===== src/rtl/delay_prog_pkg.sv =====
// Shared definitions for the programmable edge-delay cell: edge-mode encodings
// and the per-channel state type.
package delay_prog_pkg;

  localparam logic [1:0] MODE_RISE = 2'b00;
  localparam logic [1:0] MODE_FALL = 2'b01;
  localparam logic [1:0] MODE_BOTH = 2'b10;
  localparam logic [1:0] MODE_BYP  = 2'b11;

  typedef enum logic {
    STABLE = 1'b0,
    COUNT  = 1'b1
  } state_e;

endpackage


===== src/rtl/delay_prog_ch.sv =====
// One delay channel: registered input sample, edge classifier and a counting FSM
// that forwards an edge only after it has held for the latched delay.
module delay_prog_ch
  import delay_prog_pkg::*;
#(
  parameter int   CNTW    = 8,
  parameter logic RST_VAL = 1'b0
) (
  input  logic            clk,
  input  logic            rst,
  input  logic            CELV,
  input  logic            CELG,
  input  logic            CELSUB,
  input  logic            i,
  input  logic [1:0]      mode,
  input  logic [CNTW-1:0] dly,
  output logic            o,
  output logic            busy
);

  logic            i_q;
  logic            o_q;
  logic            busy_q;
  state_e          state_q;
  logic [CNTW-1:0] cnt_q;
  logic [CNTW-1:0] cnt_d;
  logic [CNTW-1:0] dly_l_q;
  logic            delayed;
  logic            immediate;
  logic            unused_pins;

  // Supply pins exist only to keep the symbol compatible with the fixed cell.
  assign unused_pins = CELV ^ CELG ^ CELSUB;

  assign o     = o_q;
  assign busy  = busy_q;
  assign cnt_d = cnt_q + 1'b1;

  always_comb begin
    delayed   = 1'b0;
    immediate = 1'b0;
    unique case (mode)
      MODE_RISE: delayed = i_q & ~o_q;
      MODE_FALL: delayed = ~i_q & o_q;
      MODE_BOTH: delayed = i_q ^ o_q;
      default:   delayed = 1'b0;
    endcase
    immediate = ((i_q ^ o_q) & ~delayed) | (mode == MODE_BYP);
  end

  always_ff @(posedge clk) begin
    if (rst) begin
      i_q     <= RST_VAL;
      o_q     <= RST_VAL;
      busy_q  <= 1'b0;
      state_q <= STABLE;
      cnt_q   <= '0;
      dly_l_q <= '0;
    end else begin
      i_q <= i;
      unique case (state_q)
        STABLE: begin
          if (i_q != o_q) begin
            if (immediate) begin
              o_q <= i_q;
            end else begin
              state_q <= COUNT;
              cnt_q   <= '0;
              dly_l_q <= dly;
              busy_q  <= 1'b1;
            end
          end
        end
        COUNT: begin
          // A level that returns before the count expires is dropped as a glitch.
          if (i_q == o_q) begin
            state_q <= STABLE;
            busy_q  <= 1'b0;
          end else if (immediate || cnt_q == dly_l_q) begin
            o_q     <= i_q;
            state_q <= STABLE;
            busy_q  <= 1'b0;
          end else begin
            cnt_q <= cnt_d;
          end
        end
        default: begin
          state_q <= STABLE;
          busy_q  <= 1'b0;
        end
      endcase
    end
  end

endmodule


===== src/rtl/delay_prog.sv =====
// NCH independent programmable edge-delay channels with per-channel mode and
// delay count; each channel is a delay_prog_ch instance.
module delay_prog
  import delay_prog_pkg::*;
#(
  parameter int   NCH     = 2,
  parameter int   CNTW    = 8,
  parameter logic RST_VAL = 1'b0
) (
  input  logic                clk,
  input  logic                rst,
  input  logic                CELV,
  input  logic                CELG,
  input  logic                CELSUB,
  input  logic [NCH-1:0]      i,
  input  logic [2*NCH-1:0]    mode,
  input  logic [CNTW*NCH-1:0] dly,
  output logic [NCH-1:0]      o,
  output logic [NCH-1:0]      busy
);

  for (genvar n = 0; n < NCH; n++) begin : g_ch
    delay_prog_ch #(
      .CNTW   (CNTW),
      .RST_VAL(RST_VAL)
    ) u_ch (
      .clk   (clk),
      .rst   (rst),
      .CELV  (CELV),
      .CELG  (CELG),
      .CELSUB(CELSUB),
      .i     (i[n]),
      .mode  (mode[2*n+1:2*n]),
      .dly   (dly[CNTW*n+CNTW-1:CNTW*n]),
      .o     (o[n]),
      .busy  (busy[n])
    );
  end

endmodule

===== config.mk =====
export PLATFORM = ihp-sg13g2
export DESIGN_NAME = delay_prog
export DESIGN_NICKNAME = d
export VERILOG_FILES = /design/src/rtl/delay_prog_pkg.sv /design/src/rtl/delay_prog_ch.sv /design/src/rtl/delay_prog.sv
export SDC_FILE = /design/constraint.sdc
export NUM_CORES = 1
export LEC_CHECK = 0
export BUFFER_PORTS_ARGS = -buffer_cell sg13g2_buf_4
export CORE_ASPECT_RATIO = 0.7
export CORE_MARGIN = 25
export CORE_UTILIZATION = 58
export CTS_BUF_LIST = sg13g2_buf_8 sg13g2_buf_16
export DETAILED_ROUTE_END_ITERATION = 8
export GPL_TIMING_DRIVEN = 0
export HOLD_SLACK_MARGIN = 0.05
export PLACE_DENSITY = 0.77
export SKIP_LAST_GASP = 1
export SLEW_MARGIN = 20
export SYNTH_ARGS = -nofsm -noshare
export SYNTH_HDL_FRONTEND = slang
export SYNTH_SLANG_ARGS = --single-unit

===== constraint.sdc =====
create_clock -name clk -period 1.6 [get_ports clk]
set_input_delay 0.4 -clock clk [delete_from_list [all_inputs] [get_ports clk]]
set_output_delay 0.4 -clock clk [all_outputs]
set_load 0.05 [all_outputs]

===== ihp-sg13g2_excerpts/config.mk =====
# From ihp-sg13g2/config.mk (excerpt)
# The design's config.mk overrides what is set with ?=.
export DONT_USE_CELLS += \
sg13g2_lgcp_1 \
sg13g2_sighold \
sg13g2_slgcp_1 \
sg13g2_dfrbp_2
export IO_PLACER_V ?= Metal2
export IO_PLACER_H ?= Metal3
export CORE_MARGIN ?= 17.5
export PLACE_DENSITY ?= 0.65
export MIN_ROUTING_LAYER    ?= Metal2
export MAX_ROUTING_LAYER    ?= Metal5

===== ihp-sg13g2_excerpts/tech.lef =====
# From ihp-sg13g2/lef/sg13g2_tech.lef (excerpt)
LAYER Metal2
  TYPE ROUTING ;
  DIRECTION VERTICAL ;
  PITCH 0.48 ;
  WIDTH 0.20 ;
END Metal2
LAYER Metal3
  TYPE ROUTING ;
  DIRECTION HORIZONTAL ;
  PITCH 0.42 ;
  WIDTH 0.20 ;
END Metal3
LAYER Metal4
  TYPE ROUTING ;
  DIRECTION VERTICAL ;
  PITCH 0.48 ;
  WIDTH 0.20 ;
END Metal4
LAYER Metal5
  TYPE ROUTING ;
  DIRECTION HORIZONTAL ;
  PITCH 0.42 ;
  WIDTH 0.20 ;
END Metal5
# From ihp-sg13g2/lef/sg13g2_stdcell.lef (excerpt)
SITE CoreSite
  CLASS CORE ;
  SIZE 0.48 BY 3.78 ;
END CoreSite

===== ihp-sg13g2_excerpts/setRC.tcl =====
# From ihp-sg13g2/setRC.tcl (excerpt)
# kohm/um and pF/um, for estimates until the routed wires are extracted.
set_layer_rc -layer Metal2 -resistance 2.53519E-03 -capacitance 1.69121E-04
set_layer_rc -layer Metal3 -resistance 1.54329E-03 -capacitance 1.82832E-04
set_layer_rc -layer Metal4 -resistance 6.31424E-04 -capacitance 1.66454E-04
set_layer_rc -layer Metal5 -resistance 6.84051E-04 -capacitance 8.57431E-05
set_wire_rc -signal -resistance 2.07259E-03 -capacitance 1.73072E-04
set_wire_rc -clock -resistance 2.48603E-03 -capacitance 1.44812E-04

===== ihp-sg13g2_excerpts/cells.lib =====
/* An excerpt, not the whole library; the values are those that the flow read. Cells: for some kinds
   of gate, the type with the most total area after synthesis of run 1. It also covers part of the
   worst setup path after synthesis of run 1. Some of that path's arcs have their delay table, in
   full. Of an arc's conditions, only those that set its delay on the path are kept. The other
   tables are samples, cut to their first index points. Everything else is left out. */
/* ihp-sg13g2/lib/sg13g2_stdcell_typ_1p20V_25C.lib */
library (sg13g2_stdcell_typ_1p20V_25C) {
  delay_model : table_lookup;
  capacitive_load_unit (1,pf);
  leakage_power_unit : "1pW";
  time_unit : "1ns";
  voltage_unit : "1V";
  nom_temperature : 25;
  nom_voltage : 1.2;
  operating_conditions (sg13g2_stdcell_typ_1p20V_25C) {
    process : 1;
    temperature : 25;
    voltage : 1.2;
  }
  lu_table_template (TIMING_DELAY_7x7ds1) {
    variable_1 : input_net_transition;
    variable_2 : total_output_net_capacitance;
  }
  power_lut_template (passive_POWER_7x1ds1) {
    variable_1 : input_transition_time;
  }
  cell (sg13g2_a21oi_1) {
    area : 9.072;
    cell_leakage_power : 114.477;
    pin (Y) {
      direction : "output";
      function : "!((A1*A2)+B1)";
      max_capacitance : 0.3;
    }
    pin (A1) {
      direction : "input";
      capacitance : 0.00301392;
    }
    pin (A2) {
      direction : "input";
      capacitance : 0.00304949;
    }
    pin (B1) {
      direction : "input";
      capacitance : 0.00287829;
    }
  }
  cell (sg13g2_a22oi_1) {
    area : 10.8486;
    pin (Y) {
      direction : "output";
      function : "!((A1*A2)+(B1*B2))";
      max_capacitance : 0.3;
      timing () {
        related_pin : "B2";
        timing_sense : negative_unate;
        timing_type : combinational;
        when : "(A1 * !A2)";
        cell_rise (TIMING_DELAY_7x7ds1) {
          index_1 ("0.0186, 0.0966, 0.174, 0.3294, 0.6408, 1.263, 2.5074");
          index_2 ("0.001, 0.0234, 0.039, 0.0648, 0.108, 0.18, 0.3");
          values ( \
            "0.0488768, 0.181292, 0.271338, 0.41983, 0.66821, 1.08206, 1.77091", \
            "0.0767183, 0.216653, 0.307048, 0.455959, 0.704842, 1.11851, 1.80894", \
            "0.0944001, 0.250369, 0.341671, 0.49049, 0.739276, 1.15394, 1.84245", \
            "0.118289, 0.310258, 0.410019, 0.563008, 0.81227, 1.22599, 1.91567", \
            "0.150558, 0.4019, 0.523683, 0.69707, 0.958837, 1.37604, 2.06512", \
            "0.191179, 0.527392, 0.684325, 0.902302, 1.20882, 1.66016, 2.35871", \
            "0.240286, 0.68933, 0.902984, 1.18863, 1.58235, 2.12844, 2.91052" \
          );
        }
      }
    }
    pin (A1) {
      direction : "input";
      capacitance : 0.00310361;
    }
    pin (A2) {
      direction : "input";
      capacitance : 0.00309569;
    }
    pin (B1) {
      direction : "input";
      capacitance : 0.00303787;
    }
    pin (B2) {
      direction : "input";
      capacitance : 0.00301539;
    }
  }
  cell (sg13g2_dfrbpq_1) {
    area : 48.9888;
    cell_leakage_power : 510.516;
    pin (Q) {
      direction : "output";
      function : "IQ";
      max_capacitance : 0.3;
    }
    pin (CLK) {
      direction : "input";
      capacitance : 0.00276968;
      internal_power () {
        rise_power (passive_POWER_7x1ds1) {
          index_1 ("0.0186, 0.0966, 0.174");
          values ( \
            "0.0110468, 0.0106605, 0.0106869" \
          );
        }
      }
    }
    pin (D) {
      direction : "input";
      capacitance : 0.00141962;
    }
    pin (RESET_B) {
      direction : "input";
      capacitance : 0.00508666;
    }
    ff (IQ,IQN) {
      clear : "RESET_B'";
      clocked_on : "CLK";
      next_state : "D";
    }
  }
  cell (sg13g2_nand2_1) {
    area : 7.2576;
    cell_leakage_power : 81.2456;
    pin (Y) {
      direction : "output";
      function : "!(A*B)";
      max_capacitance : 0.3;
    }
    pin (A) {
      direction : "input";
      capacitance : 0.00288593;
    }
    pin (B) {
      direction : "input";
      capacitance : 0.00297812;
    }
  }
  cell (sg13g2_nor2_1) {
    area : 7.2576;
    pin (Y) {
      direction : "output";
      function : "!(A+B)";
      max_capacitance : 0.3;
      timing () {
        related_pin : "A";
        timing_sense : negative_unate;
        timing_type : combinational;
        cell_fall (TIMING_DELAY_7x7ds1) {
          index_1 ("0.0186, 0.0966, 0.174, 0.3294, 0.6408, 1.263, 2.5074");
          index_2 ("0.001, 0.0234, 0.039, 0.0648, 0.108, 0.18, 0.3");
          values ( \
            "0.025147, 0.0766595, 0.111257, 0.168277, 0.263659, 0.422567, 0.687349", \
            "0.0514367, 0.123247, 0.160424, 0.218452, 0.313842, 0.472716, 0.7375", \
            "0.0665129, 0.158645, 0.202051, 0.265063, 0.362905, 0.521918, 0.786488", \
            "0.0866908, 0.21205, 0.267323, 0.343777, 0.45335, 0.618683, 0.883989", \
            "0.113926, 0.290583, 0.365769, 0.466, 0.602317, 0.793894, 1.07699", \
            "0.148626, 0.400171, 0.507214, 0.64446, 0.829718, 1.07396, 1.41199", \
            "0.191444, 0.541828, 0.697173, 0.897456, 1.15292, 1.49153, 1.93182" \
          );
        }
      }
    }
    pin (A) {
      direction : "input";
      capacitance : 0.00304068;
    }
    pin (B) {
      direction : "input";
      capacitance : 0.00291906;
    }
  }
}

# Word-level counts from Yosys, hierarchy flattened
# Index checks and enable logic that the tools add are counted.
[totals] ff_bits=40 input_bits=27 out_inout_bits=4 wordCells=114
[classes] addsub=2 n_eq_ne=26 n_mux=42 bitwise=20 n_reduce_logical=12
[op_table] op="$mux W8" count=8
[op_table] op="$pmux W8 S2" count=2
[op_table] op="$mux W1" count=24
[op_table] op="$add A8 B1 Y8 const B" count=2
[op_table] op="$eq A8 B8 Y1" count=2
[op_table] op="$ne A2 B2 Y1 const B" count=8
[op_table] op="$reduce_and A4 Y1" count=4
[op_table] op="$pmux W1 S2" count=6
[op_table] op="$reduce_and A3 Y1" count=4
[op_table] op="$not A1 Y1" count=10
[op_table] op="$eq A2 B2 Y1 const B" count=4
[op_table] op="$ne A2 B1 Y1 const B" count=4
[op_table] op="$and A1 B1 Y1" count=6
[op_table] op="$ne A3 B3 Y1 const B" count=2
[op_table] op="$pmux W1 S3" count=2
[op_table] op="$eq A2 B1 Y1 const B" count=2
[op_table] op="$logic_not A2 Y1" count=2
[op_table] op="$eq A1 B1 Y1" count=2
[op_table] op="$logic_or A1 B1 Y1" count=2
[op_table] op="$ne A1 B1 Y1" count=2
[op_table] op="$or A1 B1 Y1" count=2
[op_table] op="$xor A1 B1 Y1" count=2

# Depth between registers and ports, before layout
# Gate-level depths: netlist of run 1.
[depth] depth_word=10 depth_mapped=7 ltp_nobuf=5

# Hierarchy
# Synthesis of run 1 repeated with hierarchy kept, for this count alone.
[unflattened] hier_cells=276 hier_area_um2=4310.9
[modules_own_cells] module="delay_prog_ch" instances=2 cells_each=138 area_per_inst_um2=2155.4 seq_area_each_um2=979.8

# Least setup slack after synthesis of run 1
# Ideal clock, no wire load.
[synth_path] kind="input to register" startpoint="input port mode[1]" endpoint="register g_ch[0].u_ch.cnt_q[4]" setup_ns=0.129 arrival_ns=1.084 required_time_ns=1.471 setup_slack_ns=0.386 stages=7 n_path_buf=2 cell_sequence="xor2_1 a22oi_1 buf_2 buf_1 nor2_1 a22oi_1 a21oi_1"
[synth_between] elab_chain_len=8 elab_cells_between_ends=12 classes_between="eq/ne (5); mux (1); bitwise (3); reduce/logical (3)"
[synth_lines] element="from (decl)" line="delay_prog.sv:16" rtl="input logic [2*NCH-1:0] mode,"
[synth_lines] element="$eq A2 B2 Y1, or another cell as far along" line="delay_prog_ch.sv:42" rtl="unique case (mode)"
[synth_lines] element="$pmux W1 S3" line="delay_prog_ch.sv:42"
[synth_lines] element="$not A1 Y1" line="delay_prog_ch.sv:48" rtl="immediate = ((i_q ^ o_q) & ~delayed) | (mode == MODE_BYP);"
[synth_lines] element="$and A1 B1 Y1" line="delay_prog_ch.sv:48"
[synth_lines] element="$or A1 B1 Y1 *" line="delay_prog_ch.sv:48"
[synth_lines] element="$logic_or A1 B1 Y1" line="delay_prog_ch.sv:79" rtl="end else if (immediate || cnt_q == dly_l_q) begin"
[synth_lines] element="$ne A2 B2 Y1 (no source line)"
[synth_lines] element="$reduce_and A4 Y1 (no source line) *"
[synth_lines] element="to (signal assigned)" line="delay_prog_ch.sv:84" rtl="cnt_q <= cnt_d;"
[synth_lines] element="to (decl)" line="delay_prog_ch.sv:25" rtl="logic [CNTW-1:0] cnt_q;"
# Mark *: on every way between the ends. The rest lies on a longest branch, timed or not.
# A chain may end at the register's enable or synchronous reset.

# Worst setup path in the final report of run 1
[layout_path] startpoint="input port mode[3]" endpoint="register g_ch[1].u_ch.busy_q"
[layout_between] elab_chain_len=8 elab_cells_between_ends=12 classes_between="eq/ne (5); mux (1); bitwise (3); reduce/logical (3)"
[layout_lines] element="$eq A2 B2 Y1, or another cell as far along" line="delay_prog_ch.sv:42"
[layout_lines] element="$pmux W1 S3" line="delay_prog_ch.sv:42"
[layout_lines] element="$not A1 Y1" line="delay_prog_ch.sv:48"
[layout_lines] element="$and A1 B1 Y1" line="delay_prog_ch.sv:48"
[layout_lines] element="$or A1 B1 Y1 *" line="delay_prog_ch.sv:48"
[layout_lines] element="$logic_or A1 B1 Y1" line="delay_prog_ch.sv:79"
[layout_lines] element="$ne A3 B3 Y1 (no source line)"
[layout_lines] element="$reduce_and A3 Y1 (no source line) *"
[layout_lines] element="to (signal assigned)" line="delay_prog_ch.sv:55" rtl="busy_q <= 1'b0;"
[layout_lines] element="to (signal assigned)" line="delay_prog_ch.sv:78" rtl="busy_q <= 1'b0;"
[layout_lines] element="to (signal assigned)" line="delay_prog_ch.sv:82" rtl="busy_q <= 1'b0;"
[layout_lines] element="to (decl)" line="delay_prog_ch.sv:23" rtl="logic busy_q;"
# Marked as above.

# The excerpt's cells in the synthesized netlist of run 1
[synth_cells_by_type] lib_cell="dfrbpq_1" count=40 area_um2=1959.6
[synth_cells_by_type] lib_cell="nand2_1" count=56 area_um2=406.4
[synth_cells_by_type] lib_cell="a21oi_1" count=37 area_um2=335.7
[synth_cells_by_type] lib_cell="a22oi_1" count=8 area_um2=86.8
[synth_cells_by_type] lib_cell="nor2_1" count=8 area_um2=58.1
[synth_cells_by_type] lib_cell="other types (26)" count=124 area_um2=1437.0
[synth_cells_by_type] lib_cell="total" count=273 area_um2=4283.5

# Worst setup path after synthesis of run 1, arc by arc
# Ideal clock, no wire load.
[synth_launch] kind="input to register" port_arrival_ns=0.4000
[synth_path_arcs] lib_cell="xor2_1" pins="A->X" edge_in_out="fall->fall" input_slew_ns=0.0000 load_pF=0.0060 cell_delay_ns=0.0946
[synth_path_arcs] lib_cell="a22oi_1" pins="B1->Y" edge_in_out="fall->rise" input_slew_ns=0.0536 load_pF=0.0050 cell_delay_ns=0.0948
[synth_path_arcs] lib_cell="buf_2" pins="A->X" edge_in_out="rise->rise" input_slew_ns=0.0862 load_pF=0.0292 cell_delay_ns=0.1322
[synth_path_arcs] lib_cell="buf_1" pins="A->X" edge_in_out="rise->rise" input_slew_ns=0.0712 load_pF=0.0308 cell_delay_ns=0.1590
[synth_path_arcs] lib_cell="nor2_1" pins="A->Y" edge_in_out="rise->fall" input_slew_ns=0.1339 load_pF=0.0030 cell_delay_ns=0.0658
[synth_path_arcs] lib_cell="a22oi_1" pins="B2->Y" edge_in_out="fall->rise" input_slew_ns=0.0418 load_pF=0.0031 cell_delay_ns=0.0697
[synth_path_arcs] lib_cell="a21oi_1" pins="A2->Y" edge_in_out="rise->fall" input_slew_ns=0.0790 load_pF=0.0014 cell_delay_ns=0.0680
[synth_path_end] arrival_ns=1.0842 required_time_ns=1.4706 setup_slack_ns=0.3864

==> results.yml, run 1 <==
clock_tree:
  cts.htree.levels: 3
  post_cts_resized: 0
  cts_sinks: 40
  tritoncts: "done"
  cts_root_buf: "buf_8"
  cts_setup_buffers: 0
  cts.clk_slew.worst_paths_ps: 30
  cts-buffers-inserted: 9
  hold_buffers: 0
  clock_latency_ps: 180
  cts_buffer_depth: 2
grt:
  antenna_found_initial: 0
  grt_max_degree: 9
  grt_pass1_wl_um: 12990
  first_global_vias: 2145
  grtUsageTotal_pct: 6.320
  grt-ovfl-total: 0
timing:
  final_hold_viol_count: 0
  min_period_over_period_pct: 94.33
  slew_headroom_pct: 85.53
  clock.fmax_mhz: 662.6
  setup_viol: 0
  setup_ws_ps: 90.78
  rsz0062_at_grt: "no"
  drv_fanout: 0
  drv_slew: 0
  fin_skew_ps: 3.714
  tightestPinTransition_ps: 362.9
  period_minus_slack_ps: 1509
die:
  rows: 18
  ios: 31
  die_w_um: 152.7
  tapCellCount: 0
  dieArea_um2: 18620
  start_util_pct: 61.58
  die_h_um: 121.9
  fp.coreArea_um2: 6956
logic_synthesis:
  synthTopCellsByCount: "nand2_1 (56), dfrbpq_1 (40), a21oi_1 (37)"
  netlist_area_um2: 4284
  synth.distinct_cells: 31
  avgSynthCellArea_um2: 15.69
  ys_ff_latch: 40
  synth_top_area_share_pct: 45.75
  yosysTopAreaCell: "dfrbpq_1"
  yosysSeqAreaShare_pct: 45.75
  synth-main-ff-cell: "dfrbpq_1"
  ys_top_cells_by_area: "dfrbpq_1 (46%), nand2_1 (9.5%), a21oi_1 (7.8%)"
  synth_cells: 273
  yosys_warnings: 1
  yosysMostFrequentCell: "nand2_1"
min_path:
  hold_class: "reg -> reg"
cells_and_area:
  diodes: 0
  nFillCells: 331
  areaGrowthSynthToFinish_pct: 23.08
  drive_gt1_share_pct: 16.30
  nets: 391
  register_area_um2: 1960
  stdcell_area_um2: 5273
  multiInputGateArea_um2: 2150
setup_path:
  crit_path_max_fanout: 8
  critPathKind: "in -> reg"
  startpoint_type: "primary input"
  arrival_ps: 1570
  required_ps: 1660
  end_kind: "flop"
place:
  gp_congestion: 0.5092
  dpl-instance-area_um2: 5053
  io_buffers: 27
  place_ws_ps: -94.82
  hpwl_um: 6229
run_status:
  outcome: "finished clean"
drt:
  routedWlPerCell_um: 21.82
  viasPerCell: 5.746
  wirelength_um: 7899
  dr.first_iter.drc_count: 61
  final_antenna_net_count: 0
  dr.pass1.iters: 4
  vias: 2080
  drc: 0
power:
  power_density_nw_per_um2: 432.8
  p_leak_nw: 133.3
  peakVddDrop_mv: 3.123
  finalPower_mw: 2.282
job:
  cap_violations: 0
-- cell type report --
cell class                 instances  share of cell area [%]
timing repair buffer              41                   9.360
multi-input combinational        208                   40.78
buffer                            16                   2.340
sequential                        40                   37.16
tie                               40                   5.506
inverter                           8                  0.8259
clock buffer                       9                   4.026
-- critical path, stage by stage --
cell,delay (ps)
buf_4,60
xor2_1,110
a22oi_1,170
buf_2,140
buf_1,160
buf_2,130
buf_1,170
nand2_1,90
a22oi_1,90
nor2_1,40
-- metrics by stage --
stage          utilization, %  hold slack, ps  instances  setup TNS, ps
5_1_grt                 75.80           330.7        362              0
2_1_floorplan               -           283.2        312              0
3_5_place_dp            72.64           303.2        352         -601.2
3_3_place_gp            71.28           296.9        339              0
6_report                75.80           304.9        362              0
4_1_cts                 75.69           310.6        361              0
-- routing by layer --
layer | GRT usage (%) | share of wire (%) | wire, um
Metal3 | 11.07 | 52 | 4095
Metal5 | 0 | 0 | 0
Metal2 | 14.69 | 46 | 3649
Metal4 | 0 | 2.0 | 155
-- flip-flops by register name, summed over array words and instances, names as in the netlist --
signal             flops
g_ch.u_ch.o            2
g_ch.u_ch.cnt_q       16
g_ch.u_ch.busy         2
g_ch.u_ch.dly_l_q     16
g_ch.u_ch.state_q      2
g_ch.u_ch.i_q          2
-- final timing paths --
kind                                                           start                                   end  slack (ps)  cells after the start
worst min register to register  g_ch[0].u_ch.dly_l_q[4]$_SDFFE_PP0P_  g_ch[0].u_ch.dly_l_q[4]$_SDFFE_PP0P_         300                      2
worst max-delay path                                         mode[3]        g_ch[1].u_ch.busy$_SDFFE_PP0P_          90                     10
worst max register to register           g_ch[1].u_ch.i_q$_SDFF_PP0_        g_ch[1].u_ch.busy$_SDFFE_PP0P_         220                      9
worst min-delay path            g_ch[0].u_ch.dly_l_q[4]$_SDFFE_PP0P_  g_ch[0].u_ch.dly_l_q[4]$_SDFFE_PP0P_         300                      2
-- cell usage in the layout, fill, tap and decap left out, types with 4 or more instances in the layout --
master and instances:
buf_2 4, nor4_1 4, mux2_1 9, nand3_1 4
buf_4 27, buf_8 9, nor2b_1 6, a22oi_1 8
a21oi_1 37, nand2_1 56, tiehi 40, or3_1 8
nor2_1 8, o21ai_1 11, nor4_2 4, inv_1 8
and2_1 6, dfrbpq_1 40, a21oi_2 9, buf_1 26
xor2_1 18
-- power by group --
| part | internal (mW) | switching [mW] |
|---|---|---|
| logic | 0.0856 | 0.128 |
| registers | 1.39 | 0.0118 |
| clock network | 0.412 | 0.255 |
| total | 1.89 | 0.395 |
-- logic make-up after synthesis --
| group | share of synthesized area, % |
|---|---|
| flops | 45.75 |
| compound gates | 15.54 |
| buf+inv | 3.897 |
| xor+xnor | 6.100 |
| other cells | 0.1694 |
| mux | 3.812 |
| simple gates | 24.74 |
Power figures use the tool's default switching activity.
==> run 2: changes to the inputs <==
CTS_BUF_LIST = default   (was sg13g2_buf_8 sg13g2_buf_16)
==> run 2 against run 1 <==
Combinational power about the same. First-iteration DRC count grew 15%. Largest cell class unchanged. Wire length is 0.38% lower. Clock power is 37% lower. Count of clock-buffer cells in the layout is the same. Sequential share of layout area is 0.64 points higher. Largest power group unchanged. Worst hold slack better by 5.9 ps. Critical path type unchanged. Maximum frequency grew 1.3%. Core utilization fell by 1.3 points.
==> results.yml, run 2 (synthesis results as in run 1) <==
cells_and_area:
  diodes: 0
  final_common_cell: "nand2_1"
  nets: 390
  final_cell_count_no_fill: 361
  layout_common_cells: "nand2_1 (56), dfrbpq_1 (40), tiehi (40)"
  top_regs: "g_ch.u_ch.cnt_q: 16 flops, g_ch.u_ch.dly_l_q: 16 flops"
  drive_gt1_share_pct: 16.34
  stdcell_area_um2: 5184
  areaGrowthSynthToFinish_pct: 21.01
die:
  fp.coreArea_um2: 6956
  die_w_um: 152.7
  start_util_pct: 61.58
  dieArea_um2: 18620
  tapCellCount: 0
  rows: 18
  die_h_um: 121.9
  ios: 31
clock_tree:
  clock_latency_ps: 230
  cts-buffers-inserted: 9
  cts_sinks: 40
  hold_buffers: 0
  cts.htree.levels: 3
  cts_root_buf: "buf_4"
  cts.clk_slew.worst_paths_ps: 40
  post_cts_resized: 0
  cts_buffer_depth: 2
  cts_setup_buffers: 0
  tritoncts: "done"
run_status:
  outcome: "finished clean"
drt:
  routedWlPerCell_um: 21.80
  vias: 2065
  drc: 0
  final_antenna_net_count: 0
  dr.first_iter.drc_count: 70
  wirelength_um: 7869
  dr.pass1.iters: 4
  viasPerCell: 5.720
timing:
  period_minus_slack_ps: 1489
  clock.fmax_mhz: 671.5
  min_period_over_period_pct: 93.07
  setup_viol: 0
  rsz0062_at_grt: "no"
  drv_fanout: 0
  slew_headroom_pct: 85.33
  totalNegativeSetupSlack_ps: 0
  setup_ws_ps: 110.8
  final_hold_viol_count: 0
  fin_skew_ps: 5.356
  drv_slew: 0
  tightestPinTransition_ps: 367.9
power:
  finalPower_mw: 2.031
  power_density_nw_per_um2: 391.8
  p_leak_nw: 135.1
  peakVddDrop_mv: 3.112
setup_path:
  arrival_ps: 1590
  cp_cell_sequence: "buf_4 > xor2_1 > a22oi_1 > buf_2 > buf_1 > buf_2 > buf_1 > a22oi_1 > a21oi_1"
  rrSetupSlack_ps: 190
  critPathKind: "in -> reg"
  cp_slowest_cell: "a22oi_1"
  slowest_delay_ps: 200
  required_ps: 1700
  startpoint_type: "primary input"
  end_kind: "flop"
  crit_path_max_fanout: 8
grt:
  grtUsageTotal_pct: 6.233
  first_global_vias: 2139
  grt_max_degree: 9
  grt-ovfl-total: 0
  grt_pass1_wl_um: 12920
  antenna_found_initial: 0
place:
  hpwl_um: 6229
  gp_congestion: 0.5092
  io_buffers: 27
  place_ws_ps: -94.82
  place_inst: 352
  dpl-instance-area_um2: 5053
job:
  cap_violations: 0
min_path:
  hold_class: "reg -> reg"
## run 2: changes by cell type in the layout (fill, tap and decap cells not counted)
cell	previous run	this run
buf_4	27	36
buf_8	9	0
buf_1	26	25
## run 2: stage by stage
step           utilization (%)  hold slack (ps)
2_1_floorplan                -            283.2
3_3_place_gp             71.28            296.9
3_5_place_dp             72.64            303.2
4_1_cts                  74.52            308.7
5_1_grt                  74.52            295.3
6_report                 74.52            310.8
## run 2: layer usage
| layer | vias up | share of wire (%) | wire [um] | GRT usage, % |
|---|---|---|---|---|
| Metal3 | 31 | 52 | 4099 | 11.27 |
| Metal2 | 930 | 46 | 3642 | 14.00 |
| Metal1 | 1104 | - | - | - |
| Metal5 | - | 0 | 0 | 0 |
| Metal4 | 0 | 1.6 | 127 | 0 |
## run 2: final timing paths
check	from	to	depth (start not counted)
min	g_ch[0].u_ch.dly_l_q[4]$_SDFFE_PP0P_	g_ch[0].u_ch.dly_l_q[4]$_SDFFE_PP0P_	2
max	mode[2]	g_ch[1].u_ch.cnt_q[2]$_SDFFE_PP0P_	9
min reg2reg	g_ch[0].u_ch.dly_l_q[4]$_SDFFE_PP0P_	g_ch[0].u_ch.dly_l_q[4]$_SDFFE_PP0P_	2
max reg2reg	g_ch[1].u_ch.i_q$_SDFF_PP0_	g_ch[1].u_ch.cnt_q[2]$_SDFFE_PP0P_	8
## run 2: area by class of cell
class | instances | area [um2]
Timing Repair Buffer | 40 | 486.3
Multi-Input combinational cell | 208 | 2150
Sequential cell | 40 | 1960
Fill cell | 342 | 1773
Buffer | 16 | 123.4
Tie cell | 40 | 290.3
Clock buffer | 9 | 130.6
Inverter | 8 | 43.55
## run 2: worst max-delay path: cells and delay by family
kind / cells / cell delay, ps
AOI/OAI and AO/OA: 3 / 390
xor gates and xnor gates: 1 / 110
buffers and inverters: 5 / 680
## run 2: power breakdown
part	internal [mW]	switching (mW)	total, mW
clock	0.206	0.216	0.421
combinational	0.0852	0.128	0.213
sequential	1.38	0.0118	1.40
